<file path="src/rtl/cmp_pkg.sv">
// Shared definitions for the min/max sequencer: sample width and FSM state encoding.
package cmp_pkg;

    localparam int DATA_W = 16;

    typedef enum logic [2:0] {
        IDLE,
        FIRST,
        WAIT,
        CMP_MAX,
        CMP_MIN,
        DONE
    } state_t;

endpackage

</file>
<file path="src/rtl/bitcomparex16.sv">
// 16-bit unsigned magnitude comparator; exactly one of agreat/bgreat/equal is high.
module bitcomparex16
    import cmp_pkg::*;
(
    input  logic [DATA_W-1:0] a,
    input  logic [DATA_W-1:0] b,
    output logic              agreat,
    output logic              bgreat,
    output logic              equal
);

    assign agreat = (a > b);
    assign bgreat = (b > a);
    assign equal  = (a == b);

endmodule

</file>
<file path="src/rtl/cmp_minmax_seq.sv">
// Burst max/min finder time-sharing one magnitude comparator across the max and min checks.
// Define CMP_MINMAX_DUALCMP_EN for two comparators and a merged compare state (2 cycles/sample).
module cmp_minmax_seq
    import cmp_pkg::*;
#(
    parameter int CNT_W = 5
) (
    input  logic              clk,
    input  logic              reset,
    input  logic              start,
    input  logic [CNT_W-1:0]  len,
    input  logic              in_valid,
    output logic              in_ready,
    input  logic [DATA_W-1:0] in_data,
    output logic              busy,
    output logic              done,
    output logic [DATA_W-1:0] max_val,
    output logic [DATA_W-1:0] min_val,
    output logic [CNT_W-1:0]  max_idx,
    output logic [CNT_W-1:0]  min_idx
);

    state_t            state;
    state_t            next_state;
    logic [CNT_W-1:0]  len_reg;
    logic [CNT_W-1:0]  count;
    logic [CNT_W-1:0]  count_inc;
    logic [DATA_W-1:0] s_reg;
    logic              accept;
    logic              upd_max;
    logic              upd_min;
    logic              last_cmp;
    logic              ready_nxt;
    logic              busy_nxt;
    logic              done_nxt;

    assign accept    = in_valid & in_ready;
    assign count_inc = count + CNT_W'(1);

`ifdef CMP_MINMAX_DUALCMP_EN
    logic mx_agreat, mx_bgreat, mx_equal;
    logic mn_agreat, mn_bgreat, mn_equal;

    bitcomparex16 u_cmp_max (
        .a      (s_reg),
        .b      (max_val),
        .agreat (mx_agreat),
        .bgreat (mx_bgreat),
        .equal  (mx_equal)
    );

    bitcomparex16 u_cmp_min (
        .a      (s_reg),
        .b      (min_val),
        .agreat (mn_agreat),
        .bgreat (mn_bgreat),
        .equal  (mn_equal)
    );

    assign last_cmp = (state == CMP_MAX);
    assign upd_max  = last_cmp & mx_agreat & ~(mx_equal | mx_bgreat);
    assign upd_min  = last_cmp & mn_bgreat & ~(mn_equal | mn_agreat);
`else
    logic [DATA_W-1:0] cmp_b;
    logic              cmp_agreat, cmp_bgreat, cmp_equal;

    // One comparator: the running max is the reference in CMP_MAX, the running min in CMP_MIN.
    assign cmp_b = (state == CMP_MIN) ? min_val : max_val;

    bitcomparex16 u_cmp (
        .a      (s_reg),
        .b      (cmp_b),
        .agreat (cmp_agreat),
        .bgreat (cmp_bgreat),
        .equal  (cmp_equal)
    );

    assign last_cmp = (state == CMP_MIN);
    assign upd_max  = (state == CMP_MAX) & cmp_agreat & ~(cmp_equal | cmp_bgreat);
    assign upd_min  = (state == CMP_MIN) & cmp_bgreat & ~(cmp_equal | cmp_agreat);
`endif

    always_ff @(posedge clk) begin
        if (reset) state <= IDLE;
        else       state <= next_state;
    end

    always_comb begin
        next_state = state;
        case (state)
            IDLE:    if (start) next_state = (len == '0) ? DONE : FIRST;
            FIRST:   if (accept) next_state = (len_reg == CNT_W'(1)) ? DONE : WAIT;
            WAIT:    if (accept) next_state = CMP_MAX;
`ifdef CMP_MINMAX_DUALCMP_EN
            CMP_MAX: next_state = (count_inc == len_reg) ? DONE : WAIT;
`else
            CMP_MAX: next_state = CMP_MIN;
`endif
            CMP_MIN: next_state = (count_inc == len_reg) ? DONE : WAIT;
            DONE:    next_state = IDLE;
            default: next_state = IDLE;
        endcase
    end

    // Status outputs are decoded from the upcoming state so they can be registered with it.
    always_comb begin
        ready_nxt = (next_state == FIRST) || (next_state == WAIT);
        busy_nxt  = (next_state != IDLE);
        done_nxt  = (next_state == DONE);
    end

    always_ff @(posedge clk) begin
        if (reset) begin
            in_ready <= 1'b0;
            busy     <= 1'b0;
            done     <= 1'b0;
        end else begin
            in_ready <= ready_nxt;
            busy     <= busy_nxt;
            done     <= done_nxt;
        end
    end

    always_ff @(posedge clk) begin
        if (reset) begin
            len_reg <= '0;
            count   <= '0;
            s_reg   <= '0;
            max_val <= '0;
            min_val <= '0;
            max_idx <= '0;
            min_idx <= '0;
        end else begin
            case (state)
                IDLE: begin
                    if (start) begin
                        len_reg <= len;
                        count   <= '0;
                        if (len == '0) begin
                            max_val <= '0;
                            min_val <= '0;
                            max_idx <= '0;
                            min_idx <= '0;
                        end
                    end
                end
                FIRST: begin
                    if (accept) begin
                        max_val <= in_data;
                        min_val <= in_data;
                        max_idx <= '0;
                        min_idx <= '0;
                        count   <= CNT_W'(1);
                    end
                end
                WAIT: begin
                    if (accept) s_reg <= in_data;
                end
                default: ;
            endcase

            if (upd_max) begin
                max_val <= s_reg;
                max_idx <= count;
            end
            if (upd_min) begin
                min_val <= s_reg;
                min_idx <= count;
            end
            if (last_cmp) count <= count_inc;
        end
    end

endmodule

</file>
<file path="config.mk">
export PLATFORM = asap7
export DESIGN_NAME = cmp_minmax_seq
export DESIGN_NICKNAME = d
export VERILOG_FILES = /design/src/rtl/cmp_pkg.sv /design/src/rtl/bitcomparex16.sv /design/src/rtl/cmp_minmax_seq.sv
export SDC_FILE = /design/constraint.sdc
export NUM_CORES = 1
export LEC_CHECK = 0
export BUFFER_PORTS_ARGS = -buffer_cell BUFx2_ASAP7_75t_R
export CORE_MARGIN = 1
export CORE_UTILIZATION = 40
export CORNER = BC
export CTS_CLUSTER_DIAMETER = 10
export CTS_CLUSTER_SIZE = 25
export DETAILED_ROUTE_END_ITERATION = 7
export PLACE_DENSITY_LB_ADDON = 0.05
export SLEW_MARGIN = 25
export SYNTH_ARGS = -nofsm -noshare
export SYNTH_HDL_FRONTEND = slang
export SYNTH_SLANG_ARGS = --single-unit
</file>
<file path="constraint.sdc">
# times in ps, capacitances in fF
create_clock -name clk -period 450 [get_ports clk]
set_input_delay 22.5 -clock clk [delete_from_list [all_inputs] [get_ports clk]]
set_output_delay 22.5 -clock clk [all_outputs]
set_load 2 [all_outputs]
</file>
# Word-level counts from Yosys, hierarchy flattened
# Cells that the tools add are included.
# totals
reg_bits	74
in_bits	25
wordCells	77
# op_classes
addsub	1
n_lt_le_gt_ge	2
n_eq_ne	18
muxes	24
bitwise	9
n_reduce_logical	12
# op_table
operator	count
$mux W16	6
$mux W5	8
$gt A16 B16 Y1	2
$pmux W16 S2	1
$ne A3 B3 Y1 const B	8
$pmux W5 S2	2
$mux W3	6
$eq A16 B16 Y1	1
$pmux W3 S5	1
$reduce_bool A3 Y1	4
$eq A3 B2 Y1 const B	3
$reduce_and A4 Y1	2
$eq A3 B1 Y1 const B	2
$eq A3 B3 Y1 const B	2
$add A5 B1 Y5 const B	1
$and A1 B1 Y1	5
$eq A5 B1 Y1 const B	1
$eq A5 B5 Y1	1
$logic_not A5 Y1	1
$reduce_and A2 Y1	2
$logic_not A3 Y1	1
$reduce_and A3 Y1	1
$not A1 Y1	2
$or A1 B1 Y1	2
$logic_or A1 B1 Y1	1

# Depth between registers and ports, before layout
# Gate-level depths: netlist of run 1.
# depth
depth_word	8
mapped_depth	12
ltp_nobuf	9

# Modules after synthesis
# A second synthesis of run 1 with hierarchy kept.
# hier_totals
hier_cells	508
area_unflattened_um2	63.190
# modules_own_cells
mod	n_inst	cells_each	area_each_um2	seq_area_each_um2
cmp_minmax_seq	1	443	56.672	21.578
bitcomparex16	1	65	6.517	0.000

# Worst setup path after synthesis of run 1
# No wires, ideal clock.
# synth_path
kind	flip-flop to flip-flop
startpoint	register state[1]
endpoint	register max_val[15]
setup_time_ps	13.2
arrival_time_ps	293.3
slack_ps	143.5
stages_incl_launch_ff	11
n_path_buf	2
cell_sequence	DFFHQNx1 -> AND2x4 -> BUFx6f -> AND3x1 -> OA21x2 -> OA222x2 -> AND5x1 -> AOI211x1 -> BUFx3 -> AO21x1 -> AOI221x1
# synth_between
elab_chain_cells	8
elab_cells_between_ends	19
cone_classes	2 x order compare; 7 x eq/ne; 3 x mux; 4 x bitwise; 3 x reduce/logical
# synth_rtl
element	line_no	source
from (decl)	cmp_minmax_seq.sv:23	state_t state;
from (signal assigned)	cmp_minmax_seq.sv:85	else state <= next_state;
$eq A3 B3 Y1	cmp_minmax_seq.sv:68	assign cmp_b = (state == CMP_MIN) ? min_val : max_val;
$mux W16	cmp_minmax_seq.sv:68	
$gt A16 B16 Y1 or $eq A16 B16 Y1 (tied branches)	bitcomparex16.sv:13, bitcomparex16.sv:14	
$or A1 B1 Y1	cmp_minmax_seq.sv:79	assign upd_max = (state == CMP_MAX) & cmp_agreat & ~(cmp_equal | cmp_bgreat);
$not A1 Y1	cmp_minmax_seq.sv:79	
$and A1 B1 Y1	cmp_minmax_seq.sv:79	
$ne A3 B3 Y1 (no line) or $reduce_bool A3 Y1 (tied branches)	n/a	
$reduce_and A4 Y1 (no line)	n/a	
to (signal assigned)	cmp_minmax_seq.sv:149	max_val <= in_data;
to (signal assigned)	cmp_minmax_seq.sv:163	max_val <= s_reg;
to (decl)	cmp_minmax_seq.sv:17	output logic [DATA_W-1:0] max_val,
# Several ways; a longest one is shown, not always the timed one.
# A chain may end at the register's enable or synchronous reset.

# Final worst setup path of run 1
# layout_path
startpoint	register state[0]
endpoint	register max_idx[3]
# layout_between
elab_chain_cells	8
elab_cells_between_ends	19
cone_classes	2 x order compare; 7 x eq/ne; 3 x mux; 4 x bitwise; 3 x reduce/logical
# layout_rtl
element	line_no	source
$eq A3 B3 Y1	cmp_minmax_seq.sv:68	
$mux W16	cmp_minmax_seq.sv:68	
$gt A16 B16 Y1 or $eq A16 B16 Y1 (tied branches)	bitcomparex16.sv:13, bitcomparex16.sv:14	
$or A1 B1 Y1	cmp_minmax_seq.sv:79	
$not A1 Y1	cmp_minmax_seq.sv:79	
$and A1 B1 Y1	cmp_minmax_seq.sv:79	
$ne A3 B3 Y1 (no line) or $reduce_bool A3 Y1 (tied branches)	n/a	
$reduce_and A4 Y1 (no line)	n/a	
to (signal assigned)	cmp_minmax_seq.sv:164	max_idx <= count;
to (decl)	cmp_minmax_seq.sv:19	output logic [CNT_W-1:0] max_idx,
# Several ways; a longest one is shown, not always the timed one.

==> metrics.md, run 1 <==
| Metric | Value |
|---|---|
| Critical path's slowest cell | DFFHQNx1 |
| ANT cells | 0 |
| Gpl congestion | 0.5501 |
| Worst stage delay on the critical path | 59 ps |
| Status | completed |
| Seq/Total Area, Yosys | 32.73% |
| Maximum vdd drop | 2.230 mV |
| Die height | 14.84 um |
| Die area | 220.2 um^2 |
| Largest net degree at the start of global routing | 41 |
| Max Slew Vio Count | 0 |
| Total gr overflow | 0 |
| CP top delay family | compound AO/OA/AOI/OAI gates |
| Yosys reg bits | 74 |
| ANT nets after route | 0 |
| H-tree lvl count | 3 |
| # setup viols final | 0 |
| DR top layer | M5 |
| Synth cell count leaders | INVx1, DFFHQNx1, AO21x1 |
| Largest family of logic cells by synthesized area | compound AO/OA/AOI/OAI gates |
| Port bufs | 69 |
| Nets | 625 |
| WL M2 | 701 um |
| Overall routing resource usage | 9.299% |
| Vias in the first global route | 4930 |
| Via-to-Cell Ratio | 7.628 |
| RSZ-0062 raised after global routing | false |
| Post-synthesis xor/xnor area fraction | 0.9730% |
| Crit-path most repeated cell | OR3x1 |
| Setup total negative slack | 0 ps |
| Simple-gate area share of the yosys netlist | 20.59% |
| Clock skew | 4.005 ps |
| Drt pass-1 iters | 4 |
| First-pass GRT wire length | 2606 um |
| M4 routed WL | 126 um |
| Crit Path Max Fanout | 19 |
| Distinct cells, synth | 38 |
| Critical-path cell list | NAND2x1 > BUFx3 > OR3x1 > AO21x1 > AO222x2 > OR2x2 > OAI22x1 > AOI211x1 > BUFx6f > OR3x1 > AOI21x1 |
| Final routed DRC violation total | 0 |
| Clk sink count | 74 |
| Max_slew headroom | 60.21% |
| Worst setup SP type | register |
| Initial DRC Count | 85 |
| Area of the core | 162.4 um^2 |
| Routed wire length | 1694 um |
| Share of the synthesized area in the top cell type | 32.73% |
| Rows | 47 |
| Share of layout cells above drive strength 1 | 33.88% |
| Final Hold Viols | 0 |
| Worst min-delay path category | in2reg |
| Worst Hold Slack | 4.894 ps |
| IO Pins | 70 |
| CTS tree | built |
| Adder and majority gate portion of the synthesized area | 0.5971% |
| Minimum clock period | 381.7 ps |
| Final Cycle Share | 84.83% |
| Area grow syn2layout | 14.75% |
| Ys async rst share | 0% |
| Reg clk slew, reported paths | 20 ps |
| Syn nets | 550 |
| Worst path required time | 487 ps |
| Clk buf depth | 2 |
| WL/cell | 2.423 um |
| Synthesized area | 65.93 um^2 |
| Count leader, synth | INVx1 |
| Worst setup margin | 68.29 ps |
| Final core occ | 46.58% |
| Cell Pwr Density | 9200 nW/um^2 |
| Die Wd | 14.84 um |
| Vias | 5332 |
| Crit path DAT | 419 ps |
| Synthesized area per cell | 0.1256 um^2 |
| Compound-Gate Fraction of Synth Area | 35.56% |
| Fmax achieved | 2620 MHz |
| Buffers & Inverters on Critical Path | 2 |
| Fillers | 869 |
| Clk Latency, worst-skew pair | 49 ps |
| Post-synth top area cell | DFFHQNx1 |
| Ys Warns | 1 |
| Synth top area cells | DFFHQNx1, AOI221x1, OA211x2 |
| Initial core utilization | 40.60% |
| Critical path class | reg2reg |
| Dpl ws | 73.43 ps |
| Postcts setup bufs | 0 |
| Final HPWL DP | 1153 um |
| Finished Layout Cells | 699 |
| CTS Buf Count | 9 |
| Clock root cell | BUFx4 |
| DR WL M3 | 811 um |
| Ys flop type | DFFHQNx1 |
| P_leak | 48.08 nW |
| Cells after DPL | 662 |
| Max-cap violation count | 0 |
| Gate Count Post-Synth | 525 |
| Worst-Margin Slew | 127.3 ps |
| Critical path endpoint category | register |
-- repair_timing --
item	CTS	global route
hold endpoints to repair	45	0
hold buffers	21	0
endpoints found under the setup margin	0	0
resized for setup	0	0
-- cell type report --
type / count / area (um^2) / share of cell area, %
clock buffer: 13 / 2.056 / 2.717
multi-input combinational: 337 / 38.05 / 50.30
sequential: 74 / 21.58 / 28.52
inverter: 77 / 3.368 / 4.452
tap: 94 / 2.741 / 3.623
timing repair buffer: 101 / 7.582 / 10.02
clock inverter: 3 / 0.2770 / 0.3662
-- power breakdown --
group	switching [W]	total, W	internal, W
logic	0.0000981	0.000180	0.0000818
registers	0.0000170	0.000288	0.000271
clock network	0.000101	0.000228	0.000127
total	0.000216	0.000696	0.000480
-- final timing paths --
kind / startpoint / endpoint / slack (ps) / cells past startpoint
worst min-delay path: len[4] / len_reg[4]$_SDFFE_PP0P_ / 5 / 3
worst max register to register: state[0]$_SDFF_PP0_ / max_idx[3]$_SDFFE_PP0P_ / 68 / 11
worst max-delay path: state[0]$_SDFF_PP0_ / max_idx[3]$_SDFFE_PP0P_ / 68 / 11
worst min register to register: max_val[7]$_SDFFE_PP0P_ / max_val[7]$_SDFFE_PP0P_ / 41 / 1
-- stage by stage --
| step | area [um^2] | power [W] |
|---|---|---|
| floorplan | 65.93 | 0.0004408 |
| finish | 75.66 | 0.0006960 |
| global placement | 71.79 | 0.0004735 |
| global route | 75.66 | 0.0007160 |
| CTS | 75.66 | 0.0006996 |
| detailed placement | 71.79 | 0.0004736 |
-- cells in the final DEF, fill, tap and decap left out, types with 12 or more instances in the layout --
cell	synthesis	routed
AOI21x1	13	13
AOI221x1	26	26
OR3x1	27	27
OA21x2	21	21
DFFHQNx1	74	74
NAND2x1	39	39
AND3x1	21	21
NOR2x1	12	12
BUFx2	31	90
INVx1	77	77
AO21x1	49	49
AND4x1	12	12
OAI21x1	15	15
OA211x2	39	39
-- logic make-up (layout without fill, tap and decap cells) --
logic type               count (synthesis)  in the layout
AO/OA/AOI/OAI                          187            187
XOR/XNOR                                 4              4
adder cells (fa/ha/maj)                  3              3
buffers and inverters                  114            194
flip-flops                              74             74
AND/OR/NAND/NOR                        143            143
-- layer usage --
metal  track usage (%)  up-vias
M7                   0        -
M2               21.98     2936
M5               3.119        0
M6                   0        0
M3               18.09      311
M4               2.027       51
M1                   -     2034
-- worst min-delay path, stage by stage --
cell and delay, ps:
BUFx2 10, BUFx2 13, OA211x2 21
Note: power is estimated with default switching activity, not from simulation.
==> run 2: changes to the inputs <==
clock period = 395 ps   (was 450 ps; I/O delays follow)
==> metrics.md, run 2 (same netlist as run 1, synthesis figures left out) <==
| Metric | Value |
|---|---|
| Minimum clock period | 363.8 ps |
| Total gr overflow | 0 |
| Final core occ | 46.07% |
| First-pass GRT wire length | 2588 um |
| Fillers | 861 |
| Critical path's slowest cell | AOI22x1 |
| Routed wire length | 1690 um |
| Worst min-delay path category | in2reg |
| Switching part of the total | 32.06% |
| Critical path endpoint category | register |
| Overall routing resource usage | 9.263% |
| Hold path depth | 3 |
| Critical-path cell list | NAND2x1 > BUFx3 > OR3x1 > AOI22x1 > NOR2x2 > AOI221x1 |
| Hold endpoint | len_reg[4]$_SDFFE_PP0P_ |
| Drt pass-1 iters | 4 |
| Clk Latency, worst-skew pair | 48 ps |
| Setup total negative slack | 0 ps |
| Dpl ws | 39.51 ps |
| Power Total | 0.0007308 W |
| Share of layout cells above drive strength 1 | 33.67% |
| Clk buf depth | 2 |
| Largest net degree at the start of global routing | 42 |
| Worst stage delay on the critical path | 75 ps |
| ANT cells | 0 |
| Switching pwr | 0.0002343 W |
| Reg2reg start | state[0]$_SDFF_PP0_ |
| Clock skew | 3.131 ps |
| Internal Pwr Total | 0.0004965 W |
| Final HPWL DP | 1147 um |
| Initial core utilization | 40.60% |
| CTS Buf Count | 9 |
| Vias | 5309 |
| Cell Pwr Density | 9767 nW/um^2 |
| Most frequent cells in the layout | BUFx2, INVx1, DFFHQNx1 |
| Fmax achieved | 2749 MHz |
| H-tree lvl count | 3 |
| Buffers & Inverters on Critical Path | 1 |
| Comb pwr share | 28.1% |
| Max-cap violation count | 0 |
| Status | completed |
| Clock root cell | BUFx4 |
| Max_slew headroom | 49.84% |
| Reg clk slew, reported paths | 17 ps |
| WL/cell | 2.425 um |
| Sequential Area | 21.58 um^2 |
| Worst path required time | 430 ps |
| Crit Path Max Fanout | 19 |
| Hold buffers post-CTS | 21 |
| # setup viols final | 0 |
| RSZ-0062 raised after global routing | false |
| Vias in the first global route | 4959 |
| CTS tree | built |
| Final routed DRC violation total | 0 |
| R2R Setup Slk | 31 ps |
| Rows | 47 |
| Hold path startpoint | len[4] |
| Reg-to-reg endpoint | max_val[11]$_SDFFE_PP0P_ |
| Worst setup margin | 31.18 ps |
| Most common cell after layout, fill and taps aside | BUFx2 |
| Area of the core | 162.4 um^2 |
| Resized cells post-CTS | 0 |
| Clk pwr share | 26.9% |
| Die Wd | 14.84 um |
| Crit path DAT | 398 ps |
| Final Cycle Share | 92.11% |
| Worst setup SP type | register |
| Sequential Power Share | 45.0% |
| Final Hold Viols | 0 |
| IO Pins | 70 |
| Clk sink count | 74 |
| Worst-Margin Slew | 160.5 ps |
| ANT nets after route | 0 |
| Nets | 624 |
| Critical path class | reg2reg |
| Port bufs | 69 |
| Area grow syn2layout | 13.49% |
| Postcts setup bufs | 0 |
| Via-to-Cell Ratio | 7.617 |
| Max Slew Vio Count | 0 |
| CP top delay family | simple AND/OR/NAND/NOR gates |
| Initial DRC Count | 110 |
| Maximum vdd drop | 2.505 mV |
| P_leak | 47.14 nW |
| Die area | 220.2 um^2 |
| Die height | 14.84 um |
| Gpl congestion | 0.5452 |
| Worst-case reg-to-reg path depth | 6 |
| Area of the multi-input gates | 38.05 um^2 |
## run 2: per-layer routing
layer	share of wire, %	global-route usage [%]	wire length (um)
M4	7.3	1.921	123
M7	0	0	0
M6	0	0	0
M3	48	18.69	816
M5	2.7	2.678	46
M2	42	21.58	704
## run 2: worst min-delay path: stages
cell     delay [ps]
BUFx2            10
BUFx2            12
OA211x2          21
## run 2: stage by stage
step | std cells | cell area, um^2 | hold slack, ps
global placement | 661 | 71.65 | 40.45
CTS | 697 | 74.82 | 2.303
global route | 697 | 74.82 | 1.235
detailed placement | 661 | 71.65 | 40.27
finish | 697 | 74.82 | 4.055
floorplan | 525 | 65.93 | 18.63
## run 2: power groups by stage
| stage | clock (W) | sequential, W | combinational (W) |
|---|---|---|---|
| floorplan | 0 | 0.000334 | 0.000168 |
| global placement | 0 | 0.000340 | 0.000200 |
| detailed placement | 0 | 0.000340 | 0.000201 |
| CTS | 0.000198 | 0.000329 | 0.000206 |
| global route | 0.000207 | 0.000330 | 0.000215 |
| finish | 0.000196 | 0.000329 | 0.000206 |
## run 2: worst max path at each step
stage                               endpoint  cells after the start  slack (ps)           startpoint
floorplan           max_val[15]$_SDFFE_PP0P_                     10          89  state[1]$_SDFF_PP0_
finish              max_val[11]$_SDFFE_PP0P_                      6          31  state[0]$_SDFF_PP0_
global route        max_val[15]$_SDFFE_PP0P_                      6          17  state[0]$_SDFF_PP0_
global placement     min_idx[1]$_SDFFE_PP0P_                     11          48  state[0]$_SDFF_PP0_
detailed placement   min_idx[0]$_SDFFE_PP0P_                      7          40  state[0]$_SDFF_PP0_
CTS                 max_val[15]$_SDFFE_PP0P_                      6          36  state[0]$_SDFF_PP0_
## run 2: area by class of cell
cell class | instances | area share (%)
Inverter | 77 | 4.501
Clock inverter | 1 | 0.09743
Clock buffer | 14 | 2.104
Tap cell | 94 | 3.663
Multi-Input combinational cell | 337 | 50.86
Timing Repair Buffer | 100 | 9.938
Sequential cell | 74 | 28.84
==> run 3: changes to the inputs <==
CELL_PAD_IN_SITES_DETAIL_PLACEMENT = 2   (was default)
CELL_PAD_IN_SITES_GLOBAL_PLACEMENT = 2   (was default)
CORE_UTILIZATION = 38   (was 40)
==> metrics.md, run 3 (same netlist as run 1, synthesis figures left out) <==
| Metric | Value |
|---|---|
| Fmax achieved | 2878 MHz |
| Initial core utilization | 38.77% |
| Die height | 15.17 um |
| Worst path required time | 430 ps |
| Max-cap violation count | 0 |
| Clock root cell | BUFx4 |
| Drt pass-1 iters | 4 |
| Critical path endpoint category | register |
| Largest net degree at the start of global routing | 41 |
| Status | completed |
| Overall routing resource usage | 10.03% |
| Postcts setup bufs | 0 |
| Dpl ws | 57.37 ps |
| Reg2reg start | state[0]$_SDFF_PP0_ |
| First-pass GRT wire length | 2855 um |
| Area grow syn2layout | 14.37% |
| Final Hold Viols | 0 |
| WL/cell | 2.700 um |
| Via-to-Cell Ratio | 7.649 |
| Worst min-delay path category | in2reg |
| Rows | 48 |
| RSZ-0062 raised after global routing | false |
| ANT nets after route | 0 |
| Crit Path Max Fanout | 20 |
| Fillers | 1123 |
| # setup viols final | 0 |
| R2R Setup Slk | 48 ps |
| P_leak | 47.79 nW |
| Max_slew headroom | 49.46% |
| CTS tree | built |
| H-tree lvl count | 3 |
| Hold path startpoint | len[1] |
| Max Slew Vio Count | 0 |
| Most common cell after layout, fill and taps aside | BUFx2 |
| Reg-to-reg endpoint | min_val[3]$_SDFFE_PP0P_ |
| Finished Layout Cells | 703 |
| Clock skew | 3.198 ps |
| Setup total negative slack | 0 ps |
| Die Wd | 15.17 um |
| Gpl congestion | 0.5446 |
| Vias in the first global route | 5336 |
| Worst setup margin | 47.57 ps |
| Resized cells post-CTS | 0 |
| Worst setup SP type | register |
| End point of the critical path | min_val[3]$_SDFFE_PP0P_ |
| Maximum vdd drop | 2.315 mV |
| Worst-Margin Slew | 161.7 ps |
| Die area | 230.2 um^2 |
| Critical path class | reg2reg |
| Cells after DPL | 668 |
| Reg clk slew, reported paths | 18 ps |
| Total gr overflow | 0 |
| Final Cycle Share | 87.96% |
| Port bufs | 69 |
| Clk sink count | 74 |
| Worst setup startpoint | state[0]$_SDFF_PP0_ |
| Area of the core | 170.1 um^2 |
| Most frequent cells in the layout | BUFx2, INVx1, DFFHQNx1 |
| Clk Latency, worst-skew pair | 48 ps |
| Worst Hold Slack | 3.915 ps |
| Cell Pwr Density | 9866 nW/um^2 |
| Minimum clock period | 347.4 ps |
| Crit path DAT | 383 ps |
| Hold buffers post-CTS | 21 |
| IO Pins | 70 |
| Final HPWL DP | 1305 um |
| Final routed DRC violation total | 0 |
| Vias | 5377 |
| Worst-case reg-to-reg path depth | 6 |
| Share of layout cells above drive strength 1 | 34.10% |
| Routed wire length | 1898 um |
| ANT cells | 0 |
| Clk buf depth | 2 |
| Nets | 629 |
| CTS Buf Count | 9 |
| Initial DRC Count | 107 |
==> run 3: changes by cell type in the layout (fill, tap and decap cells not counted), sizes merged <==
cell and change:
BUF +4
==> run 3: final cells by class <==
cell class                 instances  area [um^2]  area share, %
timing repair buffer             105        7.873          10.44
multi-input combinational        337        38.05          50.46
sequential                        74        21.58          28.62
clock inverter                     1      0.07290        0.09667
tap                               96        2.799          3.712
inverter                          77        3.368          4.466
clock buffer                      13        1.662          2.204
==> run 3: stage by stage <==
stage | area, um^2 | utilization (%) | total power, W
global placement | 72.14 | 42.42 | 0.0005421
CTS | 75.41 | 44.34 | 0.0007483
global route | 75.41 | 44.34 | 0.0007643
detailed placement | 72.14 | 42.42 | 0.0005441
floorplan | 65.93 | - | 0.0005022
finish | 75.41 | 44.34 | 0.0007439
==> run 3: power breakdown <==
group	internal [W]	total, W	switching, W
sequential	0.000309	0.000329	0.0000197
combinational	0.0000943	0.000209	0.000115
clock	0.000105	0.000206	0.000101
==> run 3: per-layer routing <==
layer | global-route usage, % | up-vias | wire length, um
M1 | - | 2040 | -
M2 | 20.66 | 3080 | 746
M3 | 22.86 | 208 | 1016
M4 | 1.915 | 49 | 88
M5 | 2.675 | 0 | 47
M6 | 0 | 0 | 0
M7 | 0 | - | 0
==> run 3: worst min-delay path by stage <==
| stage | cells after the start | slack (ps) | to |
|---|---|---|---|
| 2_1_floorplan | 1 | 19 | state[1]$_SDFF_PP0_ |
| 3_3_place_gp | 1 | 40 | max_val[8]$_SDFFE_PP0P_ |
| 3_5_place_dp | 1 | 41 | max_val[7]$_SDFFE_PP0P_ |
| 4_1_cts | 3 | 2 | len_reg[2]$_SDFFE_PP0P_ |
| 5_1_grt | 3 | 0.9 | len_reg[0]$_SDFFE_PP0P_ |
| 6_report | 3 | 4 | len_reg[1]$_SDFFE_PP0P_ |
==> run 3: worst max-delay path: stages (launching register included) <==
cell and delay, ps:
DFFHQNx1 59, NAND2x1 17, BUFx3 24, OR3x1 55, AO22x1 92, AND2x2 59, AOI221x1 18
